File: src/rtl/ctw_frame_receiver_if.sv
// Purpose: byte-stream bundle for the frame receiver (link bytes in, payload bytes out).
// Latency: none (wires only); pay_* lags the accepted rx byte by one cycle inside the receiver.
// Backpressure: none; both directions are valid-only, one byte per valid-high cycle.
//
// Signals:
//   rx_data/rx_valid   : inbound link byte, driven by the source (master)
//   pay_data/pay_valid : forwarded payload byte, driven by the receiver (slave)
interface ctw_frame_receiver_if;
    logic [7:0] rx_data;
    logic       rx_valid;
    logic [7:0] pay_data;
    logic       pay_valid;

    modport master (output rx_data, output rx_valid, input pay_data, input pay_valid);
    modport slave  (input rx_data, input rx_valid, output pay_data, output pay_valid);
endinterface

File: src/rtl/ctw_frame_receiver.sv
// Purpose: ground-end frame receiver; hunts SYNC, parses HDR/payload/CRC-8, forwards payload, keeps stats.
// Latency: payload byte and frame_ok/frame_err/seq_err pulses appear 1 cycle after the accepted byte.
// Backpressure: none; source is never stalled, ena=0 aborts the frame back to HUNT.
//
// Ports:
//   i_clk, i_rst_n (synchronous, active-low), i_ena (block enable)
//   rx_if (slave)  : rx_data/rx_valid in, pay_data/pay_valid out
//   o_frame_ok / o_frame_err / o_seq_err : per-frame 1-cycle pulses
//   o_rx_dir / o_rx_seq : header fields of the last good frame
//   o_ok_count / o_err_count : saturating frame counters
//   o_busy : a frame is in progress (state != HUNT)
// Optional feature: define CTW_RX_SEQ_CHECK_EN to enable per-direction sequence
// continuity checking on o_seq_err; without it o_seq_err is constant 0.
module ctw_frame_receiver #(
    parameter int unsigned PAYLOAD_LEN = 4,
    parameter int unsigned TIMEOUT     = 255,
    parameter logic [7:0]  SYNC_BYTE   = 8'hA5
) (
    input  logic                i_clk,
    input  logic                i_rst_n,
    input  logic                i_ena,
    ctw_frame_receiver_if.slave rx_if,
    output logic                o_frame_ok,
    output logic                o_frame_err,
    output logic                o_seq_err,
    output logic                o_rx_dir,
    output logic [3:0]          o_rx_seq,
    output logic [7:0]          o_ok_count,
    output logic [7:0]          o_err_count,
    output logic                o_busy
);

    typedef enum logic [1:0] {ST_HUNT, ST_HDR, ST_PAY, ST_CRC} state_t;

    localparam logic [3:0] IDX_LAST  = 4'(PAYLOAD_LEN - 1);
    localparam logic [7:0] IDLE_LAST = 8'(TIMEOUT - 1);

    // CRC-8, poly 0x07, MSB first, one byte per call.
    function automatic logic [7:0] crc8_step(input logic [7:0] crc, input logic [7:0] b);
        logic [7:0] c;
        c = crc ^ b;
        for (int i = 0; i < 8; i++) begin
            c = c[7] ? ({c[6:0], 1'b0} ^ 8'h07) : {c[6:0], 1'b0};
        end
        return c;
    endfunction

    state_t     r_state;
    logic [7:0] r_crc;
    logic [3:0] r_idx;
    logic [7:0] r_idle;
    logic       r_hdr_dir;
    logic [3:0] r_hdr_seq;
    logic [7:0] r_pay_data;
    logic       r_pay_valid;
    logic       r_frame_ok;
    logic       r_frame_err;
    logic       r_rx_dir;
    logic [3:0] r_rx_seq;
    logic [7:0] r_ok_count;
    logic [7:0] r_err_count;

    state_t     w_state_nxt;
    logic [7:0] w_crc_nxt;
    logic [3:0] w_idx_nxt;
    logic       w_accept;
    logic       w_hdr_load;
    logic       w_pay_fwd;
    logic       w_ok;
    logic       w_err;

    assign w_accept = rx_if.rx_valid & i_ena;

    always_comb begin
        w_state_nxt = r_state;
        w_crc_nxt   = r_crc;
        w_idx_nxt   = r_idx;
        w_hdr_load  = 1'b0;
        w_pay_fwd   = 1'b0;
        w_ok        = 1'b0;
        w_err       = 1'b0;

        if (!i_ena) begin
            w_state_nxt = ST_HUNT;
        end else if (w_accept) begin
            case (r_state)
                ST_HUNT: begin
                    // SYNC is only a start marker here; inside a frame it is plain data.
                    if (rx_if.rx_data == SYNC_BYTE) begin
                        w_state_nxt = ST_HDR;
                        w_crc_nxt   = 8'h00;
                    end
                end
                ST_HDR: begin
                    w_hdr_load = 1'b1;
                    w_crc_nxt  = crc8_step(r_crc, rx_if.rx_data);
                    if (rx_if.rx_data[6:4] != 3'b000) begin
                        w_err       = 1'b1;
                        w_state_nxt = ST_HUNT;
                    end else begin
                        w_state_nxt = ST_PAY;
                        w_idx_nxt   = 4'd0;
                    end
                end
                ST_PAY: begin
                    w_pay_fwd = 1'b1;
                    w_crc_nxt = crc8_step(r_crc, rx_if.rx_data);
                    if (r_idx == IDX_LAST) begin
                        w_state_nxt = ST_CRC;
                    end else begin
                        w_idx_nxt = r_idx + 4'd1;
                    end
                end
                ST_CRC: begin
                    if (rx_if.rx_data == r_crc) begin
                        w_ok = 1'b1;
                    end else begin
                        w_err = 1'b1;
                    end
                    w_state_nxt = ST_HUNT;
                end
                default: w_state_nxt = ST_HUNT;
            endcase
        end else if (r_state != ST_HUNT && r_idle == IDLE_LAST) begin
            // This idle cycle is the TIMEOUT-th one since the last accepted byte.
            w_err       = 1'b1;
            w_state_nxt = ST_HUNT;
        end
    end

    always_ff @(posedge i_clk) begin
        if (!i_rst_n) begin
            r_state     <= ST_HUNT;
            r_crc       <= 8'h00;
            r_idx       <= 4'd0;
            r_idle      <= 8'd0;
            r_hdr_dir   <= 1'b0;
            r_hdr_seq   <= 4'd0;
            r_pay_data  <= 8'h00;
            r_pay_valid <= 1'b0;
            r_frame_ok  <= 1'b0;
            r_frame_err <= 1'b0;
            r_rx_dir    <= 1'b0;
            r_rx_seq    <= 4'd0;
            r_ok_count  <= 8'd0;
            r_err_count <= 8'd0;
        end else begin
            r_state     <= w_state_nxt;
            r_crc       <= w_crc_nxt;
            r_idx       <= w_idx_nxt;
            r_pay_valid <= w_pay_fwd;
            r_frame_ok  <= w_ok;
            r_frame_err <= w_err;

            // Idle counter only runs while a frame is open and nothing arrives.
            if (!i_ena || w_accept || w_state_nxt == ST_HUNT) begin
                r_idle <= 8'd0;
            end else begin
                r_idle <= r_idle + 8'd1;
            end

            if (w_pay_fwd) begin
                r_pay_data <= rx_if.rx_data;
            end
            if (w_hdr_load) begin
                r_hdr_dir <= rx_if.rx_data[7];
                r_hdr_seq <= rx_if.rx_data[3:0];
            end
            if (w_ok) begin
                r_rx_dir <= r_hdr_dir;
                r_rx_seq <= r_hdr_seq;
                if (r_ok_count != 8'hFF) begin
                    r_ok_count <= r_ok_count + 8'd1;
                end
            end
            if (w_err && r_err_count != 8'hFF) begin
                r_err_count <= r_err_count + 8'd1;
            end
        end
    end

`ifdef CTW_RX_SEQ_CHECK_EN
    logic [3:0] r_last_seq_ul;
    logic [3:0] r_last_seq_dl;
    logic       r_last_vld_ul;
    logic       r_last_vld_dl;
    logic       r_seq_err;
    logic [3:0] w_exp_seq;
    logic       w_last_vld;

    // r_hdr_* still holds the header of the frame whose CRC is being judged.
    always_comb begin
        w_exp_seq  = (r_hdr_dir ? r_last_seq_dl : r_last_seq_ul) + 4'd1;
        w_last_vld = r_hdr_dir ? r_last_vld_dl : r_last_vld_ul;
    end

    always_ff @(posedge i_clk) begin
        if (!i_rst_n) begin
            r_last_seq_ul <= 4'd0;
            r_last_seq_dl <= 4'd0;
            r_last_vld_ul <= 1'b0;
            r_last_vld_dl <= 1'b0;
            r_seq_err     <= 1'b0;
        end else begin
            r_seq_err <= 1'b0;
            if (w_ok) begin
                r_seq_err <= w_last_vld && (r_hdr_seq != w_exp_seq);
                if (r_hdr_dir) begin
                    r_last_seq_dl <= r_hdr_seq;
                    r_last_vld_dl <= 1'b1;
                end else begin
                    r_last_seq_ul <= r_hdr_seq;
                    r_last_vld_ul <= 1'b1;
                end
            end
        end
    end

    assign o_seq_err = r_seq_err;
`else
    assign o_seq_err = 1'b0;
`endif

    assign rx_if.pay_data  = r_pay_data;
    assign rx_if.pay_valid = r_pay_valid;
    assign o_frame_ok      = r_frame_ok;
    assign o_frame_err     = r_frame_err;
    assign o_rx_dir        = r_rx_dir;
    assign o_rx_seq        = r_rx_seq;
    assign o_ok_count      = r_ok_count;
    assign o_err_count     = r_err_count;
    assign o_busy          = (r_state != ST_HUNT);

endmodule

File: src/flat_wrapper.sv
// flat-port wrapper written by rule: the top's interface ports become plain ports
module ctw_frame_receiver_flat 
#(
    parameter int unsigned PAYLOAD_LEN = 4,
    parameter int unsigned TIMEOUT     = 255,
    parameter logic [7:0]  SYNC_BYTE   = 8'hA5
)
  (i_clk, i_rst_n, i_ena, o_frame_ok, o_frame_err, o_seq_err, o_rx_dir, o_rx_seq, o_ok_count, o_err_count, o_busy, rx_if_rx_data, rx_if_rx_valid, rx_if_pay_data, rx_if_pay_valid);
  ctw_frame_receiver_if rx_if_i ();
  input  logic i_clk;
  input  logic i_rst_n;
  input  logic i_ena;
  output logic o_frame_ok;
  output logic o_frame_err;
  output logic o_seq_err;
  output logic o_rx_dir;
  output logic [3:0] o_rx_seq;
  output logic [7:0] o_ok_count;
  output logic [7:0] o_err_count;
  output logic o_busy;
  input wire logic [$bits(rx_if_i.rx_data)-1:0] rx_if_rx_data;
  input wire logic [$bits(rx_if_i.rx_valid)-1:0] rx_if_rx_valid;
  output wire logic [$bits(rx_if_i.pay_data)-1:0] rx_if_pay_data;
  output wire logic [$bits(rx_if_i.pay_valid)-1:0] rx_if_pay_valid;
  assign rx_if_i.rx_data = rx_if_rx_data;
  assign rx_if_i.rx_valid = rx_if_rx_valid;
  assign rx_if_pay_data = rx_if_i.pay_data;
  assign rx_if_pay_valid = rx_if_i.pay_valid;
  ctw_frame_receiver #(.PAYLOAD_LEN(PAYLOAD_LEN), .TIMEOUT(TIMEOUT), .SYNC_BYTE(SYNC_BYTE)) u_core (.i_clk(i_clk), .i_rst_n(i_rst_n), .i_ena(i_ena), .rx_if(rx_if_i), .o_frame_ok(o_frame_ok), .o_frame_err(o_frame_err), .o_seq_err(o_seq_err), .o_rx_dir(o_rx_dir), .o_rx_seq(o_rx_seq), .o_ok_count(o_ok_count), .o_err_count(o_err_count), .o_busy(o_busy));
endmodule
File: config.mk
export PLATFORM = asap7
export DESIGN_NAME = ctw_frame_receiver_flat
export DESIGN_NICKNAME = d
export VERILOG_FILES = /design/src/rtl/ctw_frame_receiver_if.sv /design/src/rtl/ctw_frame_receiver.sv /design/src/flat_wrapper.sv
export SDC_FILE = /design/constraint.sdc
export NUM_CORES = 1
export LEC_CHECK = 0
export BUFFER_PORTS_ARGS = -buffer_cell BUFx4_ASAP7_75t_R
export CAP_MARGIN = 20
export CORE_MARGIN = 1
export CORE_UTILIZATION = 55
export CORNER = BC
export CTS_CLUSTER_SIZE = 14
export DETAILED_ROUTE_END_ITERATION = 12
export HOLD_SLACK_MARGIN = 2.0
export PLACE_DENSITY_LB_ADDON = 0.12
export SYNTH_ARGS = -nofsm -noshare
export SYNTH_HDL_FRONTEND = slang
export SYNTH_SLANG_ARGS = --single-unit
export TNS_END_PERCENT = 30
File: constraint.sdc
# times in ps, capacitances in fF
create_clock -name i_clk -period 653 [get_ports i_clk]
set_clock_uncertainty 5 [all_clocks]
set_input_delay 130.6 -clock i_clk [delete_from_list [all_inputs] [get_ports i_clk]]
set_output_delay 130.6 -clock i_clk [all_outputs]
set_load 5 [all_outputs]
==> results of run 1 <==
## layout make-up
type | count | share of cell area
Inverter | 44 | 0.0378
Sequential cell | 59 | 0.338
Multi-Input combinational cell | 208 | 0.454
Tap cell | 64 | 0.0367
Clock buffer | 16 | 0.0439
Tie cell | 1 | 0.000860
Timing Repair Buffer | 44 | 0.0883
## placed cells by master (no fill, tap or decap), drive strengths merged, types with 5 or more instances in the layout
| cell | count |
|---|---|
| OR4 | 7 |
| OAI22 | 7 |
| DFFHQN | 59 |
| AND5 | 5 |
| XNOR2 | 26 |
| AND2 | 24 |
| NAND2 | 27 |
| OA211 | 21 |
| AND4 | 5 |
| OR2 | 5 |
| INV | 44 |
| OR3 | 16 |
| AO21 | 7 |
| AOI21 | 5 |
| OA21 | 8 |
| XOR2 | 8 |
| BUF | 60 |
| NOR2 | 9 |
| AND3 | 18 |
## routing by layer
metal	wire [microns]	track usage	vias up
M1	-	-	1149
M2	312	0.170	1440
M3	325	0.142	103
M4	35	0.0267	33
M5	26	0.0292	0
M6	0	0	0
M7	0	0	-
## critical path: cells and delay by family
family	cells	cell delay (ps)
and+or+nand+nor	4	128
xor gates and xnor gates	2	45
buffers and inverters	1	18
## synthesized netlist by cell type, types with 2 or more instances
library cell  instances
DFFHQNx1             59
INVx1                44
NAND2x1              26
AND2x2               23
OA211x2              21
AND3x1               18
XNOR2x2              17
OR3x1                15
BUFx2                13
NOR2x1                9
XNOR2x1               9
OA21x2                8
AO21x1                7
OAI22x1               7
OR4x1                 7
XOR2x2                7
AND4x1                5
AND5x1                5
AOI21x1               5
OR2x2                 5
BUFx3                 3
NOR3x1                3
OAI21x1               3
NAND3x1               2
## power breakdown
group | leakage [nW] | internal, mW | switching (mW)
logic | 22.7 | 0.0133 | 0.0115
registers | 9.74 | 0.136 | 0.000735
clock network | 1.88 | 0.0836 | 0.0526
total | 34.3 | 0.233 | 0.0648
## registers in the layout (all words and copies together), names as in the netlist
register                flops
u_core.r_crc                8
u_core.o_rx_seq             4
u_core.r_idx                4
u_core.rx_if.pay_data       8
u_core.rx_if.pay_valid      1
u_core.r_hdr_dir            1
u_core.r_hdr_seq            4
u_core.o_frame_ok           1
u_core.r_idle               8
u_core.r_state              2
u_core.o_frame_err          1
u_core.o_ok_count           8
u_core.o_err_count          8
u_core.o_rx_dir             1
## worst paths after layout
path	slack, ps	to	depth (start not counted)	from
worst min register to register	34	u_core.o_err_count[7]$_SDFFE_PN0P_	1	u_core.o_err_count[7]$_SDFFE_PN0P_
worst max register to register	414	u_core.o_ok_count[3]$_SDFFE_PN0P_	6	u_core.r_crc[7]$_SDFFE_PN0P_
worst max-delay path	359	u_core.o_ok_count[3]$_SDFFE_PN0P_	7	rx_if_rx_data[1]
worst min-delay path	34	u_core.o_err_count[7]$_SDFFE_PN0P_	1	u_core.o_err_count[7]$_SDFFE_PN0P_
## metrics by stage
step                area [sq um]  power (mW)   util  hold WS [ps]
finish                      50.9       0.298  0.665          34.1
CTS                         50.9       0.299  0.665          34.4
floorplan                   43.5       0.162      -          32.7
detailed placement          48.6       0.167  0.636          34.0
global placement            48.6       0.167  0.636          33.6
global route                50.9       0.303  0.665          36.5
## kinds of logic after synthesis
family | Yosys count | synth area share
simple gates | 122 | 0.266
buf+inv | 60 | 0.0721
flops | 59 | 0.396
compound gates | 52 | 0.137
xor+xnor | 34 | 0.129
other cells | 1 | 0.00101
==> flow_summary.json, run 1 <==
{
  "critPathSlowestCell": "NOR3x1",
  "arrival_ps": 325,
  "yosysWarningCount": 1,
  "regArea_sq_um": 17.2,
  "ys_ff_latch": 59,
  "cts_hold_buffers": 0,
  "wl_per_cell_microns": 1.61,
  "grt_max_degree": 49,
  "track_usage": 0.0751,
  "status": "finished, final reports clean",
  "htreeDepth": 3,
  "cts_tree": "built",
  "synth_ff_type": "DFFHQNx1",
  "start_util": 0.568,
  "startpoint_type": "input pin",
  "min_path_type": "flip-flop to flip-flop",
  "root_buffer": "BUFx2",
  "insertion_delay_ps": 45,
  "hold_violations": 0,
  "ctsResizeCount": 0,
  "dr_total_vias": 2725,
  "syn_nets": 340,
  "ys_async_sr_fraction": 0,
  "synth_top_area_cell": "DFFHQNx1",
  "pre_cts_ws_ps": 310,
  "fin_tns_setup_ps": 0,
  "grt_pass1_wl_microns": 1170,
  "setup_viol": 0,
  "tightest_slew_ps": 110,
  "path_clk_slew_ps": 22,
  "min_period_over_period": 0.450,
  "placementRows": 32,
  "period_minus_slack_ps": 294,
  "drv_slew": 0,
  "powerDensity_nw_per_um2": 5850,
  "drive_gt1_frac": 0.390,
  "drt_wl_total_microns": 700,
  "cts.sinks": 59,
  "rsz0062_at_grt": "no",
  "cp_max_fo": 16,
  "max_stage_delay_ps": 47,
  "drtAntennaViolNets": 0,
  "drc": 0,
  "syn-instance-count": 328,
  "end_kind": "flip-flop",
  "synth.distinct_cells": 31,
  "dp_cells": 420,
  "fmax_mhz": 3400,
  "num_antenna_cells": 0,
  "nets": 379,
  "grt_pass1_vias": 2641,
  "seq_area_frac_synth": 0.396,
  "drt_iter0_markers": 59,
  "ioPinCount": 46,
  "multi_input_area_sq_um": 23.1,
  "synth_area_per_cell_sq_um": 0.133,
  "cap_violations": 0,
  "die-area_sq_um": 119,
  "worst_ep_required_time_ps": 684,
  "layout_setup_ws_ps": 359,
  "synth.area.top_cells": "DFFHQNx1 40%, XNOR2x2 6.3%, OA211x2 5.6%, NAND2x1 5.2%, AND2x2 4.6%",
  "slew_headroom": 0.656,
  "cts_buffer_depth": 2,
  "dpl.hpwl_microns": 512,
  "globalplace.congestion": 0.513,
  "avgViaCountPerCell": 6.25,
  "core_sq_um": 76.5,
  "dr.pass1.iters": 3,
  "synthesis.area_sq_um": 43.5,
  "chipWidth_microns": 10.9,
  "fin_cells": 436,
  "path_class": "input pin to flip-flop",
  "numCtsBuffers": 9,
  "yosysTopAreaCellShare": 0.396,
  "overflow": 0,
  "fillCellCount": 417,
  "area_growth_pct": 17.0,
  "die_height_microns": 10.9,
  "port-buffer-count": 44,
  "post-cts-setup-buffers": 0,
  "crit_chain": "BUFx4 -> XNOR2x1 -> OR4x1 -> NOR3x1 -> AND3x1 -> XNOR2x2 -> AND2x2",
  "ir_drop_mv": 1.68,
  "cellLeakagePower_nw": 34.3
}
No activity file was read; power rests on OpenSTA's default activity.
==> run 2: changes to the inputs <==
--- a/config.mk
+++ b/config.mk
@@ -8,7 +8,7 @@
 export BUFFER_PORTS_ARGS = -buffer_cell BUFx4_ASAP7_75t_R
 export CAP_MARGIN = 20
 export CORE_MARGIN = 1
-export CORE_UTILIZATION = 55
+export CORE_UTILIZATION = 52
 export CORNER = BC
 export CTS_CLUSTER_SIZE = 14
 export DETAILED_ROUTE_END_ITERATION = 12
==> constraint.sdc (replaced) <==
# times in ps, capacitances in fF
create_clock -name i_clk -period 270 [get_ports i_clk]
set_clock_uncertainty 5 [all_clocks]
set_input_delay 54 -clock i_clk [delete_from_list [all_inputs] [get_ports i_clk]]
set_output_delay 54 -clock i_clk [all_outputs]
set_load 5 [all_outputs]
==> flow_summary.json, run 2 (synthesis gave the netlist of run 1 again) <==
{
  "status": "finished, final reports clean",
  "ctsResizeCount": 0,
  "dpl.hpwl_microns": 520,
  "die-area_sq_um": 124,
  "globalplace.congestion": 0.523,
  "htreeDepth": 3,
  "period_minus_slack_ps": 229,
  "powerDensity_nw_per_um2": 13100,
  "drc": 0,
  "path_class": "flip-flop to flip-flop",
  "setup_viol": 0,
  "overflow": 0,
  "final_cell_mix": "59 x DFFHQNx1, 44 x INVx1, 44 x BUFx4, 26 x NAND2x1, 23 x AND2x2",
  "cts_tree": "built",
  "cp_max_fo": 9,
  "path_clk_slew_ps": 24,
  "insertion_delay_ps": 44,
  "post-cts-setup-buffers": 0,
  "root_buffer": "BUFx2",
  "grt_max_degree": 49,
  "cts.sinks": 59,
  "rsz0062_at_grt": "no",
  "dr.pass1.iters": 3,
  "tightest_slew_ps": 112,
  "placementRows": 33,
  "end_kind": "flip-flop",
  "layout_commonest_cell": "DFFHQNx1",
  "worst_ep_required_time_ps": 302,
  "min_period_over_period": 0.848,
  "cellLeakagePower_nw": 33.9,
  "grt_pass1_wl_microns": 1220,
  "wl_per_cell_microns": 1.63,
  "chipWidth_microns": 11.1,
  "fmax_mhz": 4370,
  "fin_tns_setup_ps": 0,
  "drive_gt1_frac": 0.391,
  "slew_headroom": 0.650,
  "port-buffer-count": 44,
  "ioPinCount": 46,
  "num_antenna_cells": 0,
  "start_util": 0.538,
  "cap_violations": 0,
  "die_height_microns": 11.1,
  "dr_total_vias": 2819,
  "track_usage": 0.0767,
  "area_growth_pct": 16.3,
  "cts_hold_buffers": 0,
  "drt_iter0_markers": 78,
  "final_util": 0.626,
  "layout_setup_ws_ps": 40.9,
  "nets": 380,
  "numCtsBuffers": 9,
  "core_sq_um": 80.8,
  "arrival_ps": 261,
  "startpoint_type": "flip-flop",
  "hold_violations": 0,
  "pre_cts_ws_ps": 15.2,
  "min_path_type": "input pin to flip-flop",
  "avgViaCountPerCell": 6.42,
  "drtAntennaViolNets": 0,
  "grt_pass1_vias": 2711,
  "ir_drop_mv": 3.83,
  "drt_wl_total_microns": 714,
  "drv_slew": 0,
  "cts_buffer_depth": 2
}
## run 2: cell count changes in the layout (fill, tap and decap cells not counted)
| cell | previous run | this run |
|---|---|---|
| BUFx4f | 4 | 2 |
| INVx3 | 0 | 2 |
| BUFx2 | 9 | 10 |
| BUFx24 | 2 | 1 |
| BUFx3 | 0 | 1 |
## run 2: where the power goes
part | switching, mW | total [mW] | internal [mW]
logic | 0.0276 | 0.0598 | 0.0322
clock network | 0.126 | 0.270 | 0.144
registers | 0.00177 | 0.330 | 0.329
## run 2: per-stage QoR
| step | hold WS, ps | power, mW | cell area [sq um] | instances |
|---|---|---|---|---|
| after floorplan | 32.7 | 0.392 | 43.5 | 328 |
| after global placement | 33.8 | 0.404 | 48.8 | 423 |
| after detailed placement | 34.1 | 0.404 | 48.8 | 423 |
| after CTS | 28.9 | 0.663 | 50.6 | 439 |
| after global routing | 26.7 | 0.677 | 50.6 | 439 |
| final | 30.4 | 0.660 | 50.6 | 439 |
## run 2: final cells by class
type | count | area (sq um)
Fill cell | 436 | 30.3
Multi-Input combinational cell | 208 | 23.1
Sequential cell | 59 | 17.2
Timing Repair Buffer | 45 | 4.58
Inverter | 44 | 1.92
Tap cell | 66 | 1.92
Clock buffer | 14 | 1.63
Clock inverter | 2 | 0.146
Tie cell | 1 | 0.0437
## run 2: per-layer routing
layer | up-vias | track usage | wire (microns)
M7 | - | 0 | 0
M1 | 1154 | - | -
M5 | 0 | 0.0356 | 31
M2 | 1504 | 0.180 | 307
M6 | 0 | 0 | 0
M4 | 36 | 0.0274 | 53
M3 | 125 | 0.135 | 321
## run 2: worst paths after layout
check | slack, ps | end | start | cells after the start
max | 41 | u_core.r_idx[3]$_SDFFE_PN0P_ | u_core.r_state[1]$_SDFF_PN0_ | 6
max reg2reg | 41 | u_core.r_idx[3]$_SDFFE_PN0P_ | u_core.r_state[1]$_SDFF_PN0_ | 6
min reg2reg | 35 | u_core.o_err_count[7]$_SDFFE_PN0P_ | u_core.o_err_count[7]$_SDFFE_PN0P_ | 1
min | 30 | u_core.rx_if.pay_data[0]$_SDFFE_PN0P_ | rx_if_rx_data[0] | 2
## run 2: critical path, cell delays in order, from the launching register on
cell and delay, ps:
DFFHQNx1 63, XOR2x1 27, NAND2x2 21, OR3x1 34
OR4x1 31, XOR2x2 25, AND2x2 14
==> run 3: changes to the inputs <==
==> constraint.sdc (replaced) <==
# times in ps, capacitances in fF
create_clock -name i_clk -period 195 [get_ports i_clk]
set_clock_uncertainty 5 [all_clocks]
set_input_delay 39 -clock i_clk [delete_from_list [all_inputs] [get_ports i_clk]]
set_output_delay 39 -clock i_clk [all_outputs]
set_load 5 [all_outputs]
==> flow_summary.json, run 3 (synthesis gave the netlist of run 1 again) <==
{
  "status": "complete, but fails checks",
  "violations": "negative setup slack",
  "nets": 458,
  "rr_startpoint": "u_core.r_crc[6]$_SDFFE_PN0P_",
  "die_height_microns": 11.1,
  "max_stage_delay_ps": 45,
  "insertion_delay_ps": 45,
  "cellLeakagePower_nw": 44.7,
  "pre_cts_ws_ps": -31.4,
  "rr_endpoint": "u_core.o_ok_count[6]$_SDFFE_PN0P_",
  "wl_per_cell_microns": 1.54,
  "numCtsBuffers": 9,
  "hold_ws_ps": 16.1,
  "grt_pass1_vias": 3008,
  "p_switching_mw": 0.210,
  "startpoint_type": "flip-flop",
  "chipWidth_microns": 11.1,
  "hold_violations": 0,
  "tightest_slew_ps": 42.9,
  "cts_tree": "built",
  "slew_headroom": 0.866,
  "worst_ep_required_time_ps": 227,
  "powerDensity_nw_per_um2": 15500,
  "area_growth_pct": 33.4,
  "end_kind": "flip-flop",
  "start_util": 0.538,
  "switching_share": 0.233,
  "drt_iter0_markers": 65,
  "cp_top_family": "simple AND/OR/NAND/NOR gates",
  "reg2reg_depth": 6,
  "critPathSlowestCell": "DFFHQNx1",
  "placementRows": 33,
  "dpl.hpwl_microns": 599,
  "crit_chain": "XNOR2x1 -> OR4x1 -> OR5x2 -> OR4x1 -> XNOR2x1 -> AND2x4",
  "final_cell_mix": "71 x BUFx3, 58 x DFFHQNx1, 43 x INVx1, 43 x BUFx4",
  "hold_start": "rx_if_rx_data[3]",
  "layout_commonest_cell": "BUFx3",
  "fin_cells": 516,
  "setup_viol": 18,
  "drtAntennaViolNets": 0,
  "ir_drop_mv": 3.72,
  "crit_cells": 6,
  "period_minus_slack_ps": 205,
  "arrival_ps": 237,
  "overflow": 0,
  "drt_wl_total_microns": 793,
  "comb_power_share": 0.117,
  "dr_total_vias": 3215,
  "cap_violations": 0,
  "drc": 0,
  "p_seq_frac": 0.508,
  "path_clk_slew_ps": 22,
  "cp_max_fo": 3,
  "endpoint": "u_core.o_ok_count[6]$_SDFFE_PN0P_",
  "rsz0062_at_grt": "yes",
  "port-buffer-count": 44,
  "htreeDepth": 3,
  "crit_start": "u_core.r_crc[6]$_SDFFE_PN0P_",
  "drv_slew": 0,
  "grt_pass1_wl_microns": 1310,
  "dr.pass1.iters": 3,
  "grt_max_degree": 26,
  "ioPinCount": 46,
  "crit_buf_inv": 0,
  "num_antenna_cells": 0,
  "core_sq_um": 80.8,
  "die-area_sq_um": 124,
  "p_int_mw": 0.689,
  "layout_setup_ws_ps": -10.2,
  "min_period_over_period": 1.05,
  "fin_tns_setup_ps": -73.6,
  "p_total_mw": 0.899,
  "path_class": "flip-flop to flip-flop",
  "dp_cells": 489,
  "cts.sinks": 59,
  "r2r_slack_ps": -10,
  "cts_buffer_depth": 2,
  "fmax_mhz": 4870,
  "drive_gt1_frac": 0.511,
  "root_buffer": "BUFx2",
  "clock_power_share": 0.374,
  "track_usage": 0.0825,
  "avgViaCountPerCell": 6.23,
  "min_path_type": "input pin to flip-flop",
  "globalplace.congestion": 0.522
}
[run 3: timing repair]
action,CTS,global route
endpoints found under the setup margin,23,37
endpoints found under the hold margin,0,0
hold buffers,0,0
gates resized for setup,6,3
cloned,1,0
pin swaps,22,18
setup buffers,8,3
[run 3: metal layers]
| layer | track usage | wire length, microns | vias up | share of wire |
|---|---|---|---|---|
| M1 | - | - | 1311 | - |
| M2 | 0.179 | 314 | 1698 | 0.40 |
| M3 | 0.160 | 377 | 168 | 0.48 |
| M4 | 0.0281 | 70 | 38 | 0.088 |
| M5 | 0.0363 | 30 | 0 | 0.038 |
| M6 | 0 | 0 | 0 | 0 |
| M7 | 0 | 0 | - | 0 |
[run 3: worst min-delay path by stage]
stage / endpoint / slack [ps] / depth (start not counted)
floorplan: u_core.o_err_count[7]$_SDFFE_PN0P_ / 33 / 1
global placement: u_core.o_err_count[7]$_SDFFE_PN0P_ / 34 / 1
detailed placement: u_core.o_err_count[7]$_SDFFE_PN0P_ / 34 / 1
CTS: u_core.rx_if.pay_data[3]$_SDFFE_PN0P_ / 15 / 2
global route: u_core.rx_if.pay_data[3]$_SDFFE_PN0P_ / 14 / 2
finish: u_core.rx_if.pay_data[3]$_SDFFE_PN0P_ / 16 / 2
[run 3: power by group through the flow]
stage               Clock, mW  Sequential (mW)  Combinational [mW]
global placement            0            0.476              0.0990
CTS                     0.337            0.457               0.104
floorplan                   0            0.476              0.0675
detailed placement          0            0.476              0.0998
global route            0.351            0.457               0.109
finish                  0.337            0.457               0.105
[run 3: stage by stage]
stage,utilization,instance area (sq um)
5_1_grt,0.718,58.0
3_3_place_gp,0.679,54.9
6_report,0.718,58.0
3_5_place_dp,0.679,54.9
4_1_cts,0.713,57.6
2_1_floorplan,-,43.7
[run 3: final cells by class]
cell class              count  area, sq um
inverters                  44         1.94
clock buffers              15         1.55
tie cells                   1       0.0437
well taps                  66         1.92
repair buffers            122         11.8
multi-input cells         209         23.6
fillers                   409         22.8
flip-flops and latches     59         17.2
